==> src/rtl/btn_rpt.sv <==
// Debounced, auto-repeating front end for the three active-low set keys.
// Emits one-cycle command pulses on press and, on enabled channels, while held.
module btn_rpt #(
  parameter int unsigned SAMPLE_DIV   = 500000,
  parameter int unsigned REPEAT_DELAY = 50,
  parameter int unsigned REPEAT_RATE  = 10,
  parameter logic [2:0]  REPEAT_MASK  = 3'b110
) (
  input  logic       CLK,
  input  logic       RST,
  input  logic [2:0] nBIN,
  output logic [2:0] BOUT,
  output logic [2:0] LEVEL
);

  localparam int unsigned TW   = $clog2(SAMPLE_DIV);
  localparam int unsigned RMAX = (REPEAT_DELAY > REPEAT_RATE) ? REPEAT_DELAY : REPEAT_RATE;
  localparam int unsigned CW   = (RMAX > 1) ? $clog2(RMAX) : 1;

  localparam logic [TW-1:0] TickLast  = TW'(SAMPLE_DIV - 1);
  localparam logic [CW-1:0] DelayLast = CW'(REPEAT_DELAY - 1);
  localparam logic [CW-1:0] RateLast  = CW'(REPEAT_RATE - 1);

  typedef enum logic [1:0] {StIdle, StWait, StRpt} state_e;

  logic [2:0]    sync_q, s_q;
  logic [TW-1:0] div_q, div_d;
  logic          tick;
  logic [2:0]    prev_q, level_q, level_d;
  logic [2:0]    bout_q, bout_d;
  state_e        state_q [3];
  state_e        state_d [3];
  logic [CW-1:0] rcnt_q  [3];
  logic [CW-1:0] rcnt_d  [3];

  assign tick  = (div_q == TickLast);
  assign div_d = tick ? '0 : div_q + 1'b1;

  // A channel level only follows the sample once two consecutive ticks agree.
  always_comb begin
    level_d = level_q;
    if (tick) begin
      for (int i = 0; i < 3; i++) begin
        if (s_q[i] == prev_q[i]) level_d[i] = s_q[i];
      end
    end
  end

  always_ff @(posedge CLK) begin
    if (!RST) begin
      sync_q  <= '0;
      s_q     <= '0;
      div_q   <= '0;
      prev_q  <= '0;
      level_q <= '0;
      bout_q  <= '0;
    end else begin
      sync_q  <= ~nBIN;
      s_q     <= sync_q;
      div_q   <= div_d;
      if (tick) prev_q <= s_q;
      level_q <= level_d;
      bout_q  <= bout_d;
    end
  end

  // FSM state register
  always_ff @(posedge CLK) begin
    if (!RST) begin
      for (int i = 0; i < 3; i++) begin
        state_q[i] <= StIdle;
        rcnt_q[i]  <= '0;
      end
    end else begin
      for (int i = 0; i < 3; i++) begin
        state_q[i] <= state_d[i];
        rcnt_q[i]  <= rcnt_d[i];
      end
    end
  end

  // FSM next state; release is checked before any counting.
  always_comb begin
    for (int i = 0; i < 3; i++) begin
      state_d[i] = state_q[i];
      rcnt_d[i]  = rcnt_q[i];
      if (tick) begin
        case (state_q[i])
          StIdle: begin
            if (level_d[i] && !level_q[i]) begin
              state_d[i] = StWait;
              rcnt_d[i]  = '0;
            end
          end
          StWait: begin
            if (!level_d[i]) begin
              state_d[i] = StIdle;
            end else if (REPEAT_MASK[i]) begin
              if (rcnt_q[i] == DelayLast) begin
                state_d[i] = StRpt;
                rcnt_d[i]  = '0;
              end else begin
                rcnt_d[i] = rcnt_q[i] + 1'b1;
              end
            end
          end
          StRpt: begin
            if (!level_d[i]) begin
              state_d[i] = StIdle;
            end else if (rcnt_q[i] == RateLast) begin
              rcnt_d[i] = '0;
            end else begin
              rcnt_d[i] = rcnt_q[i] + 1'b1;
            end
          end
          default: state_d[i] = StIdle;
        endcase
      end
    end
  end

  // FSM outputs, registered into bout_q
  always_comb begin
    bout_d = '0;
    if (tick) begin
      for (int i = 0; i < 3; i++) begin
        case (state_q[i])
          StIdle:  bout_d[i] = level_d[i] & ~level_q[i];
          StWait:  bout_d[i] = level_d[i] & REPEAT_MASK[i] & (rcnt_q[i] == DelayLast);
          StRpt:   bout_d[i] = level_d[i] & (rcnt_q[i] == RateLast);
          default: bout_d[i] = 1'b0;
        endcase
      end
    end
  end

  assign BOUT  = bout_q;
  assign LEVEL = level_q;

endmodule

==> config.mk <==
export PLATFORM = asap7
export DESIGN_NAME = btn_rpt
export DESIGN_NICKNAME = d
export VERILOG_FILES = /design/src/rtl/btn_rpt.sv
export SDC_FILE = /design/constraint.sdc
export NUM_CORES = 1
export LEC_CHECK = 0
export BUFFER_PORTS_ARGS = -buffer_cell BUFx3_ASAP7_75t_R
export CORE_ASPECT_RATIO = 0.7
export CORE_UTILIZATION = 38
export CORNER = TC
export CTS_BUF_LIST = BUFx16f_ASAP7_75t_R
export DETAILED_ROUTE_END_ITERATION = 10
export HOLD_SLACK_MARGIN = 3.0
export PLACE_DENSITY = 0.6
export SYNTH_ARGS = -nofsm -noshare
export SYNTH_HDL_FRONTEND = slang
export SYNTH_SLANG_ARGS = --single-unit
==> constraint.sdc <==
# times in ps, capacitances in fF
create_clock -name CLK -period 890 [get_ports CLK]
set_clock_uncertainty 15 [all_clocks]
set_input_delay 133.5 -clock CLK [delete_from_list [all_inputs] [get_ports CLK]]
set_output_delay 133.5 -clock CLK [all_outputs]
set_load 5 [all_outputs]
==> asap7_excerpts/config.mk <==
# Some lines of asap7/config.mk
# The design's config.mk overrides what is set with ?=.
export DONT_USE_CELLS          = *x1p*_ASAP7* *xp*_ASAP7*
export DONT_USE_CELLS          += SDF* ICG*
export MIN_ROUTING_LAYER       ?= M2
export MIN_CLK_ROUTING_LAYER   ?= M4
export MAX_ROUTING_LAYER       ?= M7
==> asap7_excerpts/tech.lef <==
# Some lines of asap7/lef/asap7_tech_1x_201209.lef
LAYER M2
  TYPE ROUTING ;
  DIRECTION HORIZONTAL ;
  WIDTH 0.018 ;
  PITCH 0.045 0.036 ;
END M2
LAYER M3
  TYPE ROUTING ;
  DIRECTION VERTICAL ;
  PITCH 0.036 ;
  WIDTH 0.018 ;
END M3
LAYER M4
  TYPE ROUTING ;
  DIRECTION HORIZONTAL ;
  PITCH 0.048 ;
  WIDTH 0.024 ;
END M4
LAYER M5
  TYPE ROUTING ;
  DIRECTION VERTICAL ;
  PITCH 0.048 ;
  WIDTH 0.024 ;
END M5
LAYER M6
  TYPE ROUTING ;
  DIRECTION HORIZONTAL ;
  PITCH 0.064 ;
  WIDTH 0.032 ;
END M6
LAYER M7
  TYPE ROUTING ;
  DIRECTION VERTICAL ;
  PITCH 0.064 ;
  WIDTH 0.032 ;
  TYPE ROUTING ;
  DIRECTION VERTICAL ;
END M7
# Some lines of asap7/lef/asap7sc7p5t_28_R_1x_220121a.lef
SITE asap7sc7p5t
  CLASS CORE ;
  SIZE 0.054 BY 0.270 ;
END asap7sc7p5t
==> asap7_excerpts/setRC.tcl <==
# Some lines of asap7/setRC.tcl
# Resistance in kohm and capacitance in fF, per um of wire. Final timing uses extracted values instead.
set_layer_rc -layer M2 -resistance 4.62311E-02 -capacitance 1.84542E-01
set_layer_rc -layer M3 -resistance 3.63251E-02 -capacitance 1.53955E-01
set_layer_rc -layer M4 -resistance 2.03083E-02 -capacitance 1.89434E-01
set_layer_rc -layer M5 -resistance 1.93005E-02 -capacitance 1.71593E-01
set_layer_rc -layer M6 -resistance 1.18619E-02 -capacitance 1.76146E-01
set_layer_rc -layer M7 -resistance 1.25311E-02 -capacitance 1.47030E-01
set_wire_rc -signal -resistance 3.23151E-02 -capacitance 1.73323E-01
set_wire_rc -clock -resistance 5.13971E-02 -capacitance 1.44549E-01
==> asap7_excerpts/cells.lib <==
/* An excerpt, not the whole library; the values are those that the flow read. Cells: for some kinds
   of gate, the type with the most instances after synthesis of the first run. It also covers part
   of the worst setup path after layout of the first run. Delay tables are given for some arcs of
   that path, cut to the rows and columns near its slews and loads. Further tables are examples,
   with their first few index points only. Units and nominal conditions, the same in each file, are
   given once. Everything else is left out. */
/* asap7/lib/NLDM/asap7sc7p5t_INVBUF_RVT_TT_nldm_220122.lib.gz */
library (asap7sc7p5t_INVBUF_RVT_TT_nldm_211120) {
  delay_model : table_lookup;
  capacitive_load_unit (1,ff);
  leakage_power_unit : "1pW";
  time_unit : "1ps";
  voltage_unit : "1V";
  input_threshold_pct_fall : 50;
  input_threshold_pct_rise : 50;
  nom_temperature : 25;
  nom_voltage : 0.7;
  output_threshold_pct_fall : 50;
  output_threshold_pct_rise : 50;
  slew_lower_threshold_pct_fall : 10;
  slew_lower_threshold_pct_rise : 10;
  slew_upper_threshold_pct_fall : 90;
  slew_upper_threshold_pct_rise : 90;
  operating_conditions (PVT_0P7V_25C) {
    process : 1;
    temperature : 25;
    voltage : 0.7;
  }
  cell (INVx1_ASAP7_75t_R) {
    area : 0.04374;
    leakage_power () {
      value : 51.1588;
    }
    pin (Y) {
      direction : output;
      function : "!A";
      max_capacitance : 46.08;
    }
    pin (A) {
      direction : input;
      capacitance : 0.619928;
      rise_capacitance : 0.619928;
      fall_capacitance : 0.619647;
    }
  }
}
/* asap7/lib/NLDM/asap7sc7p5t_OA_RVT_TT_nldm_211120.lib.gz */
library (asap7sc7p5t_OA_RVT_TT_nldm_211120) {
  lu_table_template (delay_template_7x7_x1) {
    variable_1 : input_net_transition;
    variable_2 : total_output_net_capacitance;
  }
  cell (OA21x2_ASAP7_75t_R) {
    area : 0.10206;
    leakage_power () {
      value : 177.822;
    }
    pin (Y) {
      direction : output;
      function : "(A1 * B) + (A2 * B)";
      max_capacitance : 92.16;
      timing () {
        related_pin : "A2";
        timing_sense : positive_unate;
        timing_type : combinational;
        cell_rise (delay_template_7x7_x1) {
          index_1 ("10, 20");
          index_2 ("1.44, 2.88");
          values ( \
            "21.9589, 25.6327", \
            "25.0815, 28.7889" \
          );
        }
      }
    }
    pin (A1) {
      direction : input;
      capacitance : 0.554684;
      rise_capacitance : 0.547145;
      fall_capacitance : 0.554684;
    }
    pin (A2) {
      direction : input;
      capacitance : 0.584891;
      rise_capacitance : 0.583924;
      fall_capacitance : 0.584891;
    }
    pin (B) {
      direction : input;
      capacitance : 0.572654;
      rise_capacitance : 0.572654;
      fall_capacitance : 0.565111;
    }
  }
}
/* asap7/lib/NLDM/asap7sc7p5t_SEQ_RVT_TT_nldm_220123.lib */
library (asap7sc7p5t_SEQ_RVT_TT_nldm_220123) {
  lu_table_template (delay_template_7x7) {
    variable_1 : input_net_transition;
    variable_2 : total_output_net_capacitance;
  }
  power_lut_template (passive_power_template_7x1) {
    variable_1 : input_transition_time;
  }
  cell (DFFHQNx1_ASAP7_75t_R) {
    area : 0.2916;
    leakage_power () {
      value : 229.737;
    }
    pin (QN) {
      direction : output;
      function : "IQN";
      max_capacitance : 46.08;
      timing () {
        related_pin : "CLK";
        timing_sense : non_unate;
        timing_type : rising_edge;
        cell_fall (delay_template_7x7) {
          index_1 ("5, 10, 20");
          index_2 ("2.88, 5.76, 11.52");
          values ( \
            "58.9449, 71.3712, 92.0028", \
            "60.6831, 73.1098, 93.7363", \
            "63.9543, 76.3841, 97.0178" \
          );
        }
      }
    }
    pin (CLK) {
      direction : input;
      capacitance : 0.474736;
      rise_capacitance : 0.474467;
      fall_capacitance : 0.474736;
      internal_power () {
        when : "(!D * !QN)";
        fall_power (passive_power_template_7x1) {
          index_1 ("5, 10, 20");
          values ( \
            "0.573837, 0.570405, 0.564506" \
          );
        }
      }
    }
    pin (D) {
      direction : input;
      capacitance : 0.558822;
      rise_capacitance : 0.558822;
      fall_capacitance : 0.555706;
    }
    ff (IQN,IQNN) {
      clocked_on : "CLK";
      next_state : "!D";
    }
  }
}
/* asap7/lib/NLDM/asap7sc7p5t_SIMPLE_RVT_TT_nldm_211120.lib.gz */
library (asap7sc7p5t_SIMPLE_RVT_TT_nldm_211120) {
  lu_table_template (delay_template_7x7_x1) {
    variable_1 : input_net_transition;
    variable_2 : total_output_net_capacitance;
  }
  power_lut_template (power_template_7x7_x1) {
    variable_1 : input_transition_time;
    variable_2 : total_output_net_capacitance;
  }
  cell (AND3x1_ASAP7_75t_R) {
    area : 0.08748;
    leakage_power () {
      value : 100.76;
    }
    pin (Y) {
      direction : output;
      function : "(A * B * C)";
      max_capacitance : 46.08;
      internal_power () {
        related_pin : "C";
        rise_power (power_template_7x7_x1) {
          index_1 ("5, 10");
          index_2 ("0.72, 1.44");
          values ( \
            "0.0961498, 0.100344", \
            "0.092988, 0.09699" \
          );
        }
      }
    }
    pin (A) {
      direction : input;
      capacitance : 0.589755;
      rise_capacitance : 0.589102;
      fall_capacitance : 0.589755;
    }
    pin (B) {
      direction : input;
      capacitance : 0.553015;
      rise_capacitance : 0.553015;
      fall_capacitance : 0.541101;
    }
    pin (C) {
      direction : input;
      capacitance : 0.55229;
      rise_capacitance : 0.55229;
      fall_capacitance : 0.539277;
    }
  }
  cell (AND3x4_ASAP7_75t_R) {
    area : 0.20412;
    pin (Y) {
      direction : output;
      function : "(A * B * C)";
      max_capacitance : 184.32;
      timing () {
        related_pin : "A";
        timing_sense : positive_unate;
        timing_type : combinational;
        cell_rise (delay_template_7x7_x1) {
          index_1 ("40, 80");
          index_2 ("5.76, 11.52, 23.04");
          values ( \
            "39.3627, 46.4841, 58.8559", \
            "46.9488, 54.1001, 66.7676" \
          );
        }
      }
    }
    pin (A) {
      direction : input;
      capacitance : 0.994911;
      rise_capacitance : 0.993495;
      fall_capacitance : 0.994911;
    }
    pin (B) {
      direction : input;
      capacitance : 0.952843;
      rise_capacitance : 0.952843;
      fall_capacitance : 0.916372;
    }
    pin (C) {
      direction : input;
      capacitance : 0.984791;
      rise_capacitance : 0.984791;
      fall_capacitance : 0.947261;
    }
  }
  cell (AND5x1_ASAP7_75t_R) {
    area : 0.11664;
    pin (Y) {
      direction : output;
      function : "(A * B * C * D * E)";
      max_capacitance : 368.64;
      timing () {
        related_pin : "E";
        timing_sense : positive_unate;
        timing_type : combinational;
        cell_rise (delay_template_7x7_x1) {
          index_1 ("10, 20, 40");
          index_2 ("5.76, 11.52");
          values ( \
            "61.6169, 85.1596", \
            "63.2084, 86.7433", \
            "65.7611, 89.3145" \
          );
        }
      }
    }
    pin (A) {
      direction : input;
      capacitance : 0.515454;
      rise_capacitance : 0.513543;
      fall_capacitance : 0.515454;
    }
    pin (B) {
      direction : input;
      capacitance : 0.467662;
      rise_capacitance : 0.467662;
      fall_capacitance : 0.45698;
    }
    pin (C) {
      direction : input;
      capacitance : 0.466734;
      rise_capacitance : 0.466734;
      fall_capacitance : 0.454886;
    }
    pin (D) {
      direction : input;
      capacitance : 0.468173;
      rise_capacitance : 0.468173;
      fall_capacitance : 0.455267;
    }
    pin (E) {
      direction : input;
      capacitance : 0.505024;
      rise_capacitance : 0.505024;
      fall_capacitance : 0.491115;
    }
  }
  cell (NAND2x1_ASAP7_75t_R) {
    area : 0.08748;
    leakage_power () {
      value : 91.2355;
    }
    pin (Y) {
      direction : output;
      function : "(!A) + (!B)";
      max_capacitance : 46.08;
    }
    pin (A) {
      direction : input;
      capacitance : 0.990183;
      rise_capacitance : 0.990183;
      fall_capacitance : 0.953971;
    }
    pin (B) {
      direction : input;
      capacitance : 0.990331;
      rise_capacitance : 0.988843;
      fall_capacitance : 0.990331;
    }
  }
  cell (NOR2x2_ASAP7_75t_R) {
    area : 0.1458;
    pin (Y) {
      direction : output;
      function : "(!A * !B)";
      max_capacitance : 92.16;
      timing () {
        related_pin : "A";
        timing_sense : negative_unate;
        timing_type : combinational;
        cell_rise (delay_template_7x7_x1) {
          index_1 ("40, 80");
          index_2 ("5.76, 11.52");
          values ( \
            "27.1956, 38.9716", \
            "34.2541, 48.2989" \
          );
        }
      }
    }
    pin (A) {
      direction : input;
      capacitance : 1.93079;
      rise_capacitance : 1.86264;
      fall_capacitance : 1.93079;
    }
    pin (B) {
      direction : input;
      capacitance : 2.05083;
      rise_capacitance : 2.05083;
      fall_capacitance : 2.04352;
    }
  }
  cell (OR5x1_ASAP7_75t_R) {
    area : 0.11664;
    pin (Y) {
      direction : output;
      function : "(A) + (B) + (C) + (D) + (E)";
      max_capacitance : 46.08;
      timing () {
        related_pin : "C";
        timing_sense : positive_unate;
        timing_type : combinational;
        cell_fall (delay_template_7x7_x1) {
          index_1 ("40, 80, 160");
          index_2 ("5.76, 11.52");
          values ( \
            "73.7033, 94.2386", \
            "80.5696, 101.269", \
            "90.8087, 111.851" \
          );
        }
      }
    }
    pin (A) {
      direction : input;
      capacitance : 0.516661;
      rise_capacitance : 0.516661;
      fall_capacitance : 0.515297;
    }
    pin (B) {
      direction : input;
      capacitance : 0.469667;
      rise_capacitance : 0.458156;
      fall_capacitance : 0.469667;
    }
    pin (C) {
      direction : input;
      capacitance : 0.468006;
      rise_capacitance : 0.456165;
      fall_capacitance : 0.468006;
    }
    pin (D) {
      direction : input;
      capacitance : 0.468636;
      rise_capacitance : 0.457041;
      fall_capacitance : 0.468636;
    }
    pin (E) {
      direction : input;
      capacitance : 0.505944;
      rise_capacitance : 0.493509;
      fall_capacitance : 0.505944;
    }
  }
}
# Word level (Yosys, flattened, before mapping)
# Memory sizes are Yosys's and may differ from the RTL's.
# Cells that the tools add are included.
[totals] ff_bits=34 ram_bits=24 input_bits=5 output_inout_bits=6 word_cells=108 memories=2
[mem_list] memory="rcnt_q" depth=3 width=6 read_ports=3 rd_ports_with_merged_regs=0 wr=3 line="33" text="logic [CW-1:0] rcnt_q [3];"
[mem_list] memory="state_q" depth=3 width=2 read_ports=3 rd_ports_with_merged_regs=0 wr=3 line="31" text="state_e state_q [3];"
[classes] n_addsub=4 eq_ne=15 n_mux=50 bitwise_logic=19 reduce_logical=12
[ops] op="$mux 6" n=19
[ops] op="$pmux 6 s3" n=2
[ops] op="$mux 2" n=16
[ops] op="$add 19x1->19 const B" n=1
[ops] op="$eq 19x19->1 const B" n=1
[ops] op="$add 6x1->6 const B" n=3
[ops] op="$eq 6x4->1 const B" n=3
[ops] op="$eq 6x6->1 const B" n=2
[ops] op="$pmux 2 s3" n=2
[ops] op="$pmux 6 s2" n=1
[ops] op="$and 1x1->1" n=8
[ops] op="$eq 2x1->1 const B" n=3
[ops] op="$eq 2x2->1 const B" n=3
[ops] op="$logic_not 2->1" n=3
[ops] op="$or 1x1->1" n=6
[ops] op="$pmux 1 s3" n=2
[ops] op="$mux 1" n=5
[ops] op="$not 1->1" n=4
[ops] op="$pmux 2 s2" n=1
[ops] op="$reduce_or 2->1" n=2
[ops] op="$eq 1x1->1" n=3
[ops] op="$logic_and 1x1->1" n=3
[ops] op="$logic_not 1->1" n=3
[ops] op="$mux 3" n=1
[ops] op="3 further kinds" n=3

# Longest topological paths before layout
# Gate-level depths: netlist of the first run.
[depth] ltp_word=8 mapped_depth=8 mapped_depth_nobuf=6

# Least setup slack after synthesis of the first run
# Ideal clock, no wire load.
[synth_path] path_kind="register to register" start="register div_q[0]" end="memory rcnt_q[0][7] (netlist bit)" setup_ps=18.0 arrival_time_ps=316.3 setup_slack_ps=540.8 path_stages_with_launch=9 path_buffers=2 cell_sequence="DFFHQNx1 > OR5x1 > OR5x1 > BUFx6f > NOR2x2 > AND3x4 > BUFx6f > AND4x1 > OA21x2"
[synth_lines] item="start: declaration" line="27" text="logic [TW-1:0] div_q, div_d;"
[synth_lines] item="start signal: assignment" line="60" text="div_q <= div_d;"
[synth_lines] item="end: declaration" line="33"

# Cells and area after synthesis of the first run, for the excerpt's cell types
[synth_cell_usage] lib_cell="DFFHQNx1" n=51 area_um2=14.872
[synth_cell_usage] lib_cell="INVx1" n=29 area_um2=1.268
[synth_cell_usage] lib_cell="AND3x1" n=27 area_um2=2.362
[synth_cell_usage] lib_cell="NAND2x1" n=24 area_um2=2.100
[synth_cell_usage] lib_cell="OA21x2" n=23 area_um2=2.347
[synth_cell_usage] lib_cell="OR5x1" n=8 area_um2=0.933
[synth_cell_usage] lib_cell="AND5x1" n=7 area_um2=0.816
[synth_cell_usage] lib_cell="AND3x4" n=2 area_um2=0.408
[synth_cell_usage] lib_cell="NOR2x2" n=2 area_um2=0.292
[synth_cell_usage] lib_cell="types not in the excerpt (22)" n=134 area_um2=13.559
[synth_cell_usage] lib_cell="total" n=307 area_um2=38.958

# Cell delays on the worst setup path of the routed design of the first run
# With extracted wires. A load is pins plus wire; the timer also models wire resistance, so a delay can differ from the table's value at that load.
[layout_path_start] path_kind="register to register" launch_clk_at_ps=41.3
[layout_path_arcs] lib_cell="DFFHQNx1" arc="CLK to QN" edges="rise to fall" wire_delay_in_ps=0.0 input_slew_ps=13.4 load_cap_fF=4.01 cell_delay_ps=66.5
[layout_path_arcs] lib_cell="OR5x1" arc="A to Y" edges="fall to fall" wire_delay_in_ps=0.2 input_slew_ps=43.7 load_cap_fF=4.09 cell_delay_ps=62.4
[layout_path_arcs] lib_cell="OR5x1" arc="C to Y" edges="fall to fall" wire_delay_in_ps=0.3 input_slew_ps=41.6 load_cap_fF=8.22 cell_delay_ps=81.7
[layout_path_arcs] lib_cell="NOR2x2" arc="A to Y" edges="fall to rise" wire_delay_in_ps=1.7 input_slew_ps=70.9 load_cap_fF=11.40 cell_delay_ps=44.4
[layout_path_arcs] lib_cell="AND3x4" arc="A to Y" edges="rise to rise" wire_delay_in_ps=3.7 input_slew_ps=64.8 load_cap_fF=11.17 cell_delay_ps=49.7
[layout_path_arcs] lib_cell="AND5x1" arc="E to Y" edges="rise to rise" wire_delay_in_ps=2.9 input_slew_ps=36.4 load_cap_fF=0.86 cell_delay_ps=45.2
[layout_path_arcs] lib_cell="OA21x2" arc="A2 to Y" edges="rise to rise" wire_delay_in_ps=0.2 input_slew_ps=18.5 load_cap_fF=0.68 cell_delay_ps=22.7
[layout_capture] arrival_time_ps=423.1 t_required_ps=903.7 setup_slack_ps=480.6

==> results_dict.tcl, run 1 <==
set metrics [dict create \
    setup.worst_path.end_class "register" \
    finish.cell_count_without_fillers 373 \
    postPlaceCellArea_um2 40.5 \
    max_slew_headroom_pct 66.2 \
    syn_avg_cell_area_um2 0.127 \
    cts.sink_count 51 \
    cp_num_buf_inv 0 \
    syn2layout_area_growth_pct 9.80 \
    globalRoutem4Util_pct 1.85 \
    final_common_cell "DFFHQNx1_ASAP7_75t_R" \
    first_global_vias 2257 \
    io_buffers 10 \
    filler_cell_count 495 \
    worst_path_most_repeated_cell "OR5x1_ASAP7_75t_R" \
    synthDominantCellAreaShare_pct 38.2 \
    most-common-layout-cells "51 x DFFHQNx1_ASAP7_75t_R, 29 x INVx1_ASAP7_75t_R, 27 x AND3x1_ASAP7_75t_R" \
    finalHoldWorstSlack_ps 34.0 \
    critical_path.max_fanout 13 \
    synth_largest_area_cell "DFFHQNx1_ASAP7_75t_R" \
    post-route-cell-area_um2 42.8 \
    grt_remaining_overflow 0 \
    dp_hpwl_um 427 \
    vdd_ir_drop_max_uv 1460 \
    synth_seq_cells 51 \
    required_time_of_the_worst_setup_path_ps 904 \
    grt_busiest_layer "M2" \
    post_synth_inst_count 307 \
    core_region_area_um2 101 \
    synthFlopType "DFFHQNx1_ASAP7_75t_R" \
    r2r_setup_slack_ps 481 \
    ctsRootBufferMaster "BUFx16f_ASAP7_75t_R" \
    grt_setup_unrepaired "no" \
    total_power_w 0.000148 \
    synthesis.nets 312 \
    starting_density_of_the_core_pct 38.7 \
    drive_above_1_share_pct 26.7 \
    synth_sequential_area_ratio_pct 38.2 \
    min_period_over_period_pct 46.0 \
    critical_path.top_delay_family "simple AND/OR/NAND/NOR gates" \
    max_stage_delay_ps 82 \
    layout.nets 315 \
    dr.first_iter.drc_count 43 \
    grtUsageTotal_pct 5.20 \
    dieWidth_um 14.1 \
    drt_wl_total_um 601 \
    m2_track_utilization_from_global_routing_pct 13.8 \
    setup_tns_ps 0 \
    period_needed_ps 409 \
    yosys_warnings 3 \
    max_clock_freq_ghz 2.44 \
    timing_max_transition_violations_final 0 \
    synth-async-reset-ratio_pct 0 \
    cts_made_buffers 5 \
    worst_hold_path_type "register to register" \
    grt_pass1_wl_um 1010 \
    clkTransAtPathRegs_ps 13 \
    max_cap_viol_count 0 \
    finalWeightedCongestion 0.512 \
    leakagePower_nw 41.3 \
    clock_tree_from_tritoncts "done" \
    fp-row-count 31 \
    post_cts.repair.setup_buffers 0 \
    final-hold-violation-count 0 \
    worst-slew-pin-transition_ps 108 \
    post_cts_hold_buffer_count 0 \
    drt-pass1-iter-count 3 \
    detailroute.via_count 2628 \
    io_pins 11 \
    startpoint_type "register" \
    avgRoutedWirePerCell_um 1.61 \
    p_per_area_mw_per_mm2 3460 \
    cts-resized-gates 0 \
    final-setup-viol-count 0 \
    crit_type "register to register" \
    final_antenna_net_count 0 \
    netlist_top_cells_area "DFFHQNx1_ASAP7_75t_R 38%, AND3x1_ASAP7_75t_R 6.1%, OA21x2_ASAP7_75t_R 6.0%, NAND2x1_ASAP7_75t_R 5.4%, NOR2x1_ASAP7_75t_R 4.9%" \
    chipHeight_um 10.5 \
    groute.layer.m3.usage_pct 8.67 \
    n_diodes 0 \
    cp_cell_sequence "OR5x1, OR5x1, NOR2x2, AND3x4, AND5x1, OA21x2" \
    cts-root-to-sink-buffers 2 \
    h_tree_levels 2 \
    dpl.cell_count 365 \
    post_synth_instance_area_um2 39.0 \
    grt_max_degree 29 \
    clock_latency_on_the_worst_skew_pair_ps 42 \
    worst_path_max_delay_cell "OR5x1_ASAP7_75t_R" \
    vias_per_cell 7.05 \
    worstPathArrival_ps 423 \
    design.die.area_um2 148 \
    drcViolationCount 0 \
    run_status "finished, final reports clean" \
    post_synth_cell_types 31 \
]
[area by class of cell]
class / instances / area [µm²] / share of cell area (%)
Clock inverter: 2 / 0.394 / 0.920
Sequential cell: 51 / 14.9 / 34.8
Clock buffer: 6 / 1.92 / 4.50
Multi-Input combinational cell: 213 / 21.6 / 50.6
Tap cell: 62 / 1.81 / 4.23
Inverter: 29 / 1.27 / 2.97
Timing Repair Buffer: 10 / 0.875 / 2.04
[metrics by stage]
step	worst slack (ps)	utilization, %
finish	481	42.4
global route	475	42.4
CTS	486	42.4
detailed placement	483	40.1
global placement	489	40.1
floorplan	541	-
[worst reg2reg max path, delay by kind of cell (launching register included)]
family	cells	stage delay, ps
flip-flops	1	67
AND/OR/NAND/NOR	5	292
AO/OA/AOI/OAI	1	23
[registers in the layout (all words and copies together) (netlist names)]
register,flops
div_q,19
rcnt_q,12
state_q,5
BOUT,3
LEVEL,3
prev_q,3
s_q,3
sync_q,3
[cell usage after synthesis, drive strengths merged (2+ instances only)]
library cell	n
DFFHQN	51
AND3	29
INV	29
NAND2	24
NOR2	24
OA21	23
AOI21	16
OR2	16
BUF	14
OR3	12
AND2	11
OAI21	8
OR5	8
AND4	7
AND5	7
AO21	7
OR4	4
XOR2	4
OA211	3
AOI22	2
XNOR2	2
[final timing paths]
path              from           end  cells past startpoint
max reg2reg   div_q[0]  rcnt_q[0][8]                      6
min reg2reg  sync_q[2]        s_q[2]                      1
max           div_q[0]  rcnt_q[0][8]                      6
min          sync_q[2]        s_q[2]                      1
[layer usage]
layer | routed length [µm] | part of all wire [%] | vias up
M7 | 0 | 0 | -
M6 | 0 | 0 | 0
M5 | 9 | 1.5 | 0
M4 | 35 | 5.8 | 12
M3 | 259 | 43 | 77
M2 | 297 | 49 | 1473
M1 | - | - | 1066
[kinds of logic after synthesis]
logic type | synth area share, %
compound gates | 18.0
buf+inv | 6.29
simple gates | 34.7
xor+xnor | 2.47
fa+ha+maj | 0.337
flops | 38.2
[power breakdown]
group | internal, W | switching (W) | leakage [nW]
Clock | 0.0000478 | 0.0000274 | 3.29
Sequential | 0.0000691 | 0.000000666 | 11.2
Combinational | 0.00000118 | 0.00000171 | 26.8
Total | 0.000118 | 0.0000298 | 41.3
No activity file was read; power rests on OpenSTA's default activity.
==> run 2, diff against run 1 <==
PLACE_DENSITY = 0.62   (was 0.6)
clock period = 345 ps   (was 890 ps; I/O delays follow)
==> run 2 against run 1 <==
Critical path type unchanged. Register-to-register slack lost 470 ps. Core utilization grew 1.9 points. Power grew to 2.6 times the previous value. Sequential share of layout area shrank 1.5 points. Final area grew 4.4%. Via count grew 0.61%. Die area is the same. Non-clock buffer count grew 25. Largest power group unchanged.
==> results_dict.tcl, run 2 (same netlist as run 1, synthesis figures left out) <==
set metrics [dict create \
    post_cts_hold_buffer_count 1 \
    p_per_area_mw_per_mm2 8460 \
    finalHoldWorstSlack_ps 5.15 \
    critical_path.top_delay_family "simple AND/OR/NAND/NOR gates" \
    cts_made_buffers 5 \
    dieWidth_um 14.1 \
    layout.nets 340 \
    n_diodes 0 \
    fp-row-count 31 \
    drive_above_1_share_pct 31.8 \
    drt-pass1-iter-count 2 \
    syn2layout_area_growth_pct 14.6 \
    min_period_over_period_pct 96.8 \
    globalRoutem4Util_pct 2.01 \
    core_region_area_um2 101 \
    cp_num_buf_inv 1 \
    crit_type "register to register" \
    max_cap_viol_count 0 \
    largest_register_ffs 19 \
    avgRoutedWirePerCell_um 1.57 \
    design.die.area_um2 148 \
    leakagePower_nw 45.8 \
    chipHeight_um 10.5 \
    cts-resized-gates 0 \
    h_tree_levels 2 \
    worst_path_max_delay_cell "OR5x1_ASAP7_75t_R" \
    switching_share_pct 19.5 \
    io_pins 11 \
    final-setup-viol-count 0 \
    grt_pass1_wl_um 1050 \
    clock_tree_from_tritoncts "done" \
    vias_per_cell 6.64 \
    power.internal_w 0.000304 \
    io_buffers 10 \
    timing_max_transition_violations_final 0 \
    postLayoutSetupSlackWorst_ps 11.2 \
    registers.top_by_ff_count "div_q" \
    clock_latency_on_the_worst_skew_pair_ps 41 \
    max_slew_headroom_pct 75.6 \
    power.share.sequential_pct 47.5 \
    max_clock_freq_ghz 3.00 \
    cts.sink_count 51 \
    pwr-share-clk_pct 49.8 \
    dr.first_iter.drc_count 43 \
    startpoint_type "register" \
    period_needed_ps 334 \
    dp_worst_setup_slack_ps 7.56 \
    grt_remaining_overflow 0 \
    p_comb_share_pct 2.7 \
    dp_hpwl_um 471 \
    final-hold-violation-count 0 \
    most-common-layout-cells "51 x DFFHQNx1_ASAP7_75t_R, 34 x BUFx3_ASAP7_75t_R, 30 x INVx1_ASAP7_75t_R" \
    groute.layer.m3.usage_pct 8.44 \
    final_common_cell "DFFHQNx1_ASAP7_75t_R" \
    grt_busiest_layer "M2" \
    cts-root-to-sink-buffers 2 \
    drt_wl_total_um 624 \
    grt_setup_unrepaired "no" \
    vdd_ir_drop_max_uv 3290 \
    finalWeightedCongestion 0.522 \
    biggestRegsByFlops "div_q x19, rcnt_q x12, state_q x5" \
    clkTransAtPathRegs_ps 12 \
    switching_power_w 0.0000737 \
    drcViolationCount 0 \
    worst-slew-pin-transition_ps 77.9 \
    total_power_w 0.000378 \
    worst_path_most_repeated_cell "OR5x1_ASAP7_75t_R" \
    worst_hold_path_type "input port to register" \
    ctsRootBufferMaster "BUFx16f_ASAP7_75t_R" \
    setup.worst_path.end_class "register" \
    run_status "finished, final reports clean" \
    required_time_of_the_worst_setup_path_ps 359 \
    detailroute.via_count 2644 \
    worst_reg2reg_startpoint "div_q[4]" \
    critical_path.startpoint "div_q[4]" \
    starting_density_of_the_core_pct 38.7 \
    cp_cell_sequence "OR5x1, OR5x1, BUFx3, OR3x1, AOI22x1, AND4x1, OA21x2" \
    post_cts.repair.setup_buffers 0 \
    worstPathArrival_ps 347 \
    final_antenna_net_count 0 \
    m2_track_utilization_from_global_routing_pct 15.1 \
    worstHoldStart "nBIN[0]" \
    grt_max_degree 28 \
    max_stage_delay_ps 63 \
    grtUsageTotal_pct 5.47 \
    critical_path.max_fanout 5 \
    first_global_vias 2306 \
]
## run 2: final timing paths
kind                            cells after the start  slack [ps]       endpoint
worst max-delay path                                7          11  state_q[0][3]
worst min-delay path                                2           5      sync_q[0]
worst max register to register                      7          11  state_q[0][3]
worst min register to register                      1          34         s_q[2]
## run 2: through the flow
stage | cell area [µm²] | utilization (%) | instances | TNS [ps]
2_1_floorplan | 39.0 | - | 307 | -17.0
3_3_place_gp | 42.6 | 42.2 | 389 | 0
3_5_place_dp | 42.6 | 42.2 | 389 | 0
4_1_cts | 44.7 | 44.3 | 398 | 0
5_1_grt | 44.7 | 44.3 | 398 | 0
6_report | 44.7 | 44.3 | 398 | 0
## run 2: area by class of cell
| class | instances | area [µm²] |
|---|---|---|
| fill | 482 | 56.1 |
| multi-input combinational | 213 | 21.6 |
| sequential | 51 | 14.9 |
| timing repair buffer | 35 | 3.05 |
| clock buffer | 6 | 1.92 |
| tap | 62 | 1.81 |
| inverter | 29 | 1.27 |
| clock inverter | 2 | 0.102 |
## run 2: layer usage
metal / share of wire, % / wire length (µm)
M2: 50 / 311
M3: 41 / 254
M4: 7.5 / 47
M5: 1.8 / 11
M6: 0 / 0
M7: 0 / 0
## run 2: power groups by stage
stage          combinational (W)  clock, W  sequential, W
2_1_floorplan         0.00000657         0       0.000184
3_3_place_gp           0.0000101         0       0.000184
3_5_place_dp           0.0000100         0       0.000184
4_1_cts                0.0000102  0.000191       0.000180
5_1_grt                0.0000106  0.000197       0.000179
6_report               0.0000100  0.000188       0.000180
## run 2: worst register-to-register path: stages (launching register included)
cell                  delay, ps
DFFHQNx1_ASAP7_75t_R         51
OR5x1_ASAP7_75t_R            52
OR5x1_ASAP7_75t_R            63
BUFx3_ASAP7_75t_R            33
OR3x1_ASAP7_75t_R            32
AOI22x1_ASAP7_75t_R          20
AND4x1_ASAP7_75t_R           34
OA21x2_ASAP7_75t_R           22
==> run 3, diff against run 2 <==
CTS_BUF_LIST = unset   (was BUFx16f_ASAP7_75t_R)
==> run 3 against run 2 <==
First-iteration DRC count grew 21%. Non-clock buffer count grew 5. Core utilization shrank 0.43 points. Hold slack gained 2.0 ps. Global-route usage is essentially flat. Sequential power shrank 2%. Critical path type unchanged. Largest cell class unchanged. Highest routed layer unchanged.
==> results_dict.tcl, run 3 (same netlist as run 1, synthesis figures left out) <==
set metrics [dict create \
    p_per_area_mw_per_mm2 7100 \
    clock_latency_on_the_worst_skew_pair_ps 59 \
    design.die.area_um2 148 \
    final_core_utilization_pct 43.9 \
    critical_path.max_fanout 5 \
    drcViolationCount 0 \
    final-setup-viol-count 0 \
    max_slew_headroom_pct 75.5 \
    cp_num_buf_inv 1 \
    grt_pass1_wl_um 1050 \
    clkTransAtPathRegs_ps 29 \
    p_comb_share_pct 3.5 \
    postPlaceCellArea_um2 42.6 \
    grt_max_degree 28 \
    h_tree_levels 2 \
    wl_m4_um 42 \
    leakagePower_nw 44.6 \
    dp_hpwl_um 471 \
    final-hold-violation-count 0 \
    setup.worst_path.end_class "register" \
    timing_max_transition_violations_final 0 \
    min_period_over_period_pct 98.2 \
    switching_share_pct 20.1 \
    ctsRootBufferMaster "BUFx4_ASAP7_75t_R" \
    avgRoutedWirePerCell_um 1.54 \
    postLayoutSetupSlackWorst_ps 6.05 \
    cts_made_buffers 5 \
    filler_cell_count 484 \
    worstPathArrival_ps 372 \
    drt_wl_total_um 622 \
    post-route-cell-area_um2 44.2 \
    n_diodes 0 \
    critical_path.top_delay_family "simple AND/OR/NAND/NOR gates" \
    worst-slew-pin-transition_ps 78.4 \
    r2r_setup_slack_ps 6 \
    startpoint_type "register" \
    chipHeight_um 10.5 \
    drive_above_1_share_pct 33.1 \
    grt_remaining_overflow 0 \
    max_clock_freq_ghz 2.95 \
    registers.top_by_ff_count "div_q" \
    period_needed_ps 339 \
    switching_power_w 0.0000632 \
    io_pins 11 \
    io_buffers 10 \
    final_common_cell "DFFHQNx1_ASAP7_75t_R" \
    biggestRegsByFlops "div_q x19, rcnt_q x12, state_q x5" \
    vdd_ir_drop_max_uv 2190 \
    required_time_of_the_worst_setup_path_ps 378 \
    dieWidth_um 14.1 \
    worstHoldStart "RST" \
    post_cts_hold_buffer_count 6 \
    r2r.worst_path.cells 7 \
    crit_type "register to register" \
    worst_reg2reg_startpoint "div_q[4]" \
    clock_tree_from_tritoncts "done" \
    power.internal_w 0.000251 \
    grt_setup_unrepaired "no" \
    dp_worst_setup_slack_ps 7.56 \
    starting_density_of_the_core_pct 38.7 \
    max_cap_viol_count 0 \
    grtUsageTotal_pct 5.43 \
    min_to "rcnt_q[0][15]" \
    layout.nets 345 \
    m3_wirelength_um 258 \
    cts.sink_count 51 \
    worst_hold_path_type "input port to register" \
    first_global_vias 2329 \
    worst_path_most_repeated_cell "OR5x1_ASAP7_75t_R" \
    finalWeightedCongestion 0.522 \
    cp_cell_sequence "OR5x1, OR5x1, BUFx3, OR3x1, AOI22x1, AND4x1, OA21x2" \
    largest_register_ffs 19 \
    detailroute.via_count 2610 \
    most-common-layout-cells "51 x DFFHQNx1_ASAP7_75t_R, 34 x BUFx3_ASAP7_75t_R, 29 x INVx1_ASAP7_75t_R" \
    cts-root-to-sink-buffers 2 \
    fp-row-count 31 \
    final_antenna_net_count 0 \
    finalHoldWorstSlack_ps 7.12 \
    post_cts.repair.setup_buffers 0 \
    vias_per_cell 6.48 \
    max_stage_delay_ps 63 \
    cts-resized-gates 0 \
    dr.first_iter.drc_count 52 \
    core_region_area_um2 101 \
    drt-pass1-iter-count 3 \
    power.share.sequential_pct 56.2 \
    setup_tns_ps 0 \
    syn2layout_area_growth_pct 13.5 \
    run_status "finished, final reports clean" \
    pwr-share-clk_pct 40.3 \
    worst_path_max_delay_cell "OR5x1_ASAP7_75t_R" \
    route.layer.m2.wl_um 312 \
    holdPathStages 3 \
    rr_endpoint "state_q[0][3]" \
]
## run 3: area by class of cell
cell class                 instances  area, µm²  area share, %
timing repair buffer              40       3.41           7.72
multi-input combinational        213       21.6           48.9
tap                               62       1.81           4.09
inverter                          29       1.27           2.87
clock buffer                       8       1.22           2.77
sequential                        51       14.9           33.6
## run 3: layer usage
metal | global-route usage, % | part of all wire (%) | up-vias
M1 | - | - | 1126
M2 | 15.0 | 50 | 1381
M3 | 8.65 | 41 | 90
M4 | 1.87 | 6.8 | 13
M5 | 1.14 | 1.3 | 0
M6 | 0 | 0 | 0
M7 | 0 | 0 | -
## run 3: how the worst max path moves through the flow
| stage | to | slack (ps) | from | cells past startpoint |
|---|---|---|---|---|
| CTS | state_q[0][3] | 8 | div_q[4] | 7 |
| finish | state_q[0][3] | 6 | div_q[4] | 7 |
| detailed placement | state_q[0][3] | 8 | div_q[4] | 7 |
| floorplan | rcnt_q[0][7] | -4 | div_q[0] | 8 |
| global route | state_q[0][3] | 0.6 | div_q[2] | 7 |
| global placement | state_q[0][3] | 10 | div_q[4] | 7 |
## run 3: metrics by stage
stage | total power [W] | instances
after floorplan | 0.000191 | 307
after global placement | 0.000194 | 389
after detailed placement | 0.000194 | 389
after CTS | 0.000316 | 403
after global routing | 0.000322 | 403
final | 0.000314 | 403
## run 3: worst reg2reg max path, stage by stage (launching register included)
cell and delay (ps):
DFFHQNx1_ASAP7_75t_R 56, OR5x1_ASAP7_75t_R 52, OR5x1_ASAP7_75t_R 63, BUFx3_ASAP7_75t_R 34, OR3x1_ASAP7_75t_R 32, AOI22x1_ASAP7_75t_R 20
AND4x1_ASAP7_75t_R 34, OA21x2_ASAP7_75t_R 22
## run 3: power groups by stage
stage / logic [W] / clock network, W / registers (W)
floorplan: 0.00000657 / 0 / 0.000184
global placement: 0.0000101 / 0 / 0.000184
detailed placement: 0.0000100 / 0 / 0.000184
CTS: 0.0000112 / 0.000129 / 0.000177
global route: 0.0000116 / 0.000134 / 0.000177
finish: 0.0000110 / 0.000127 / 0.000176
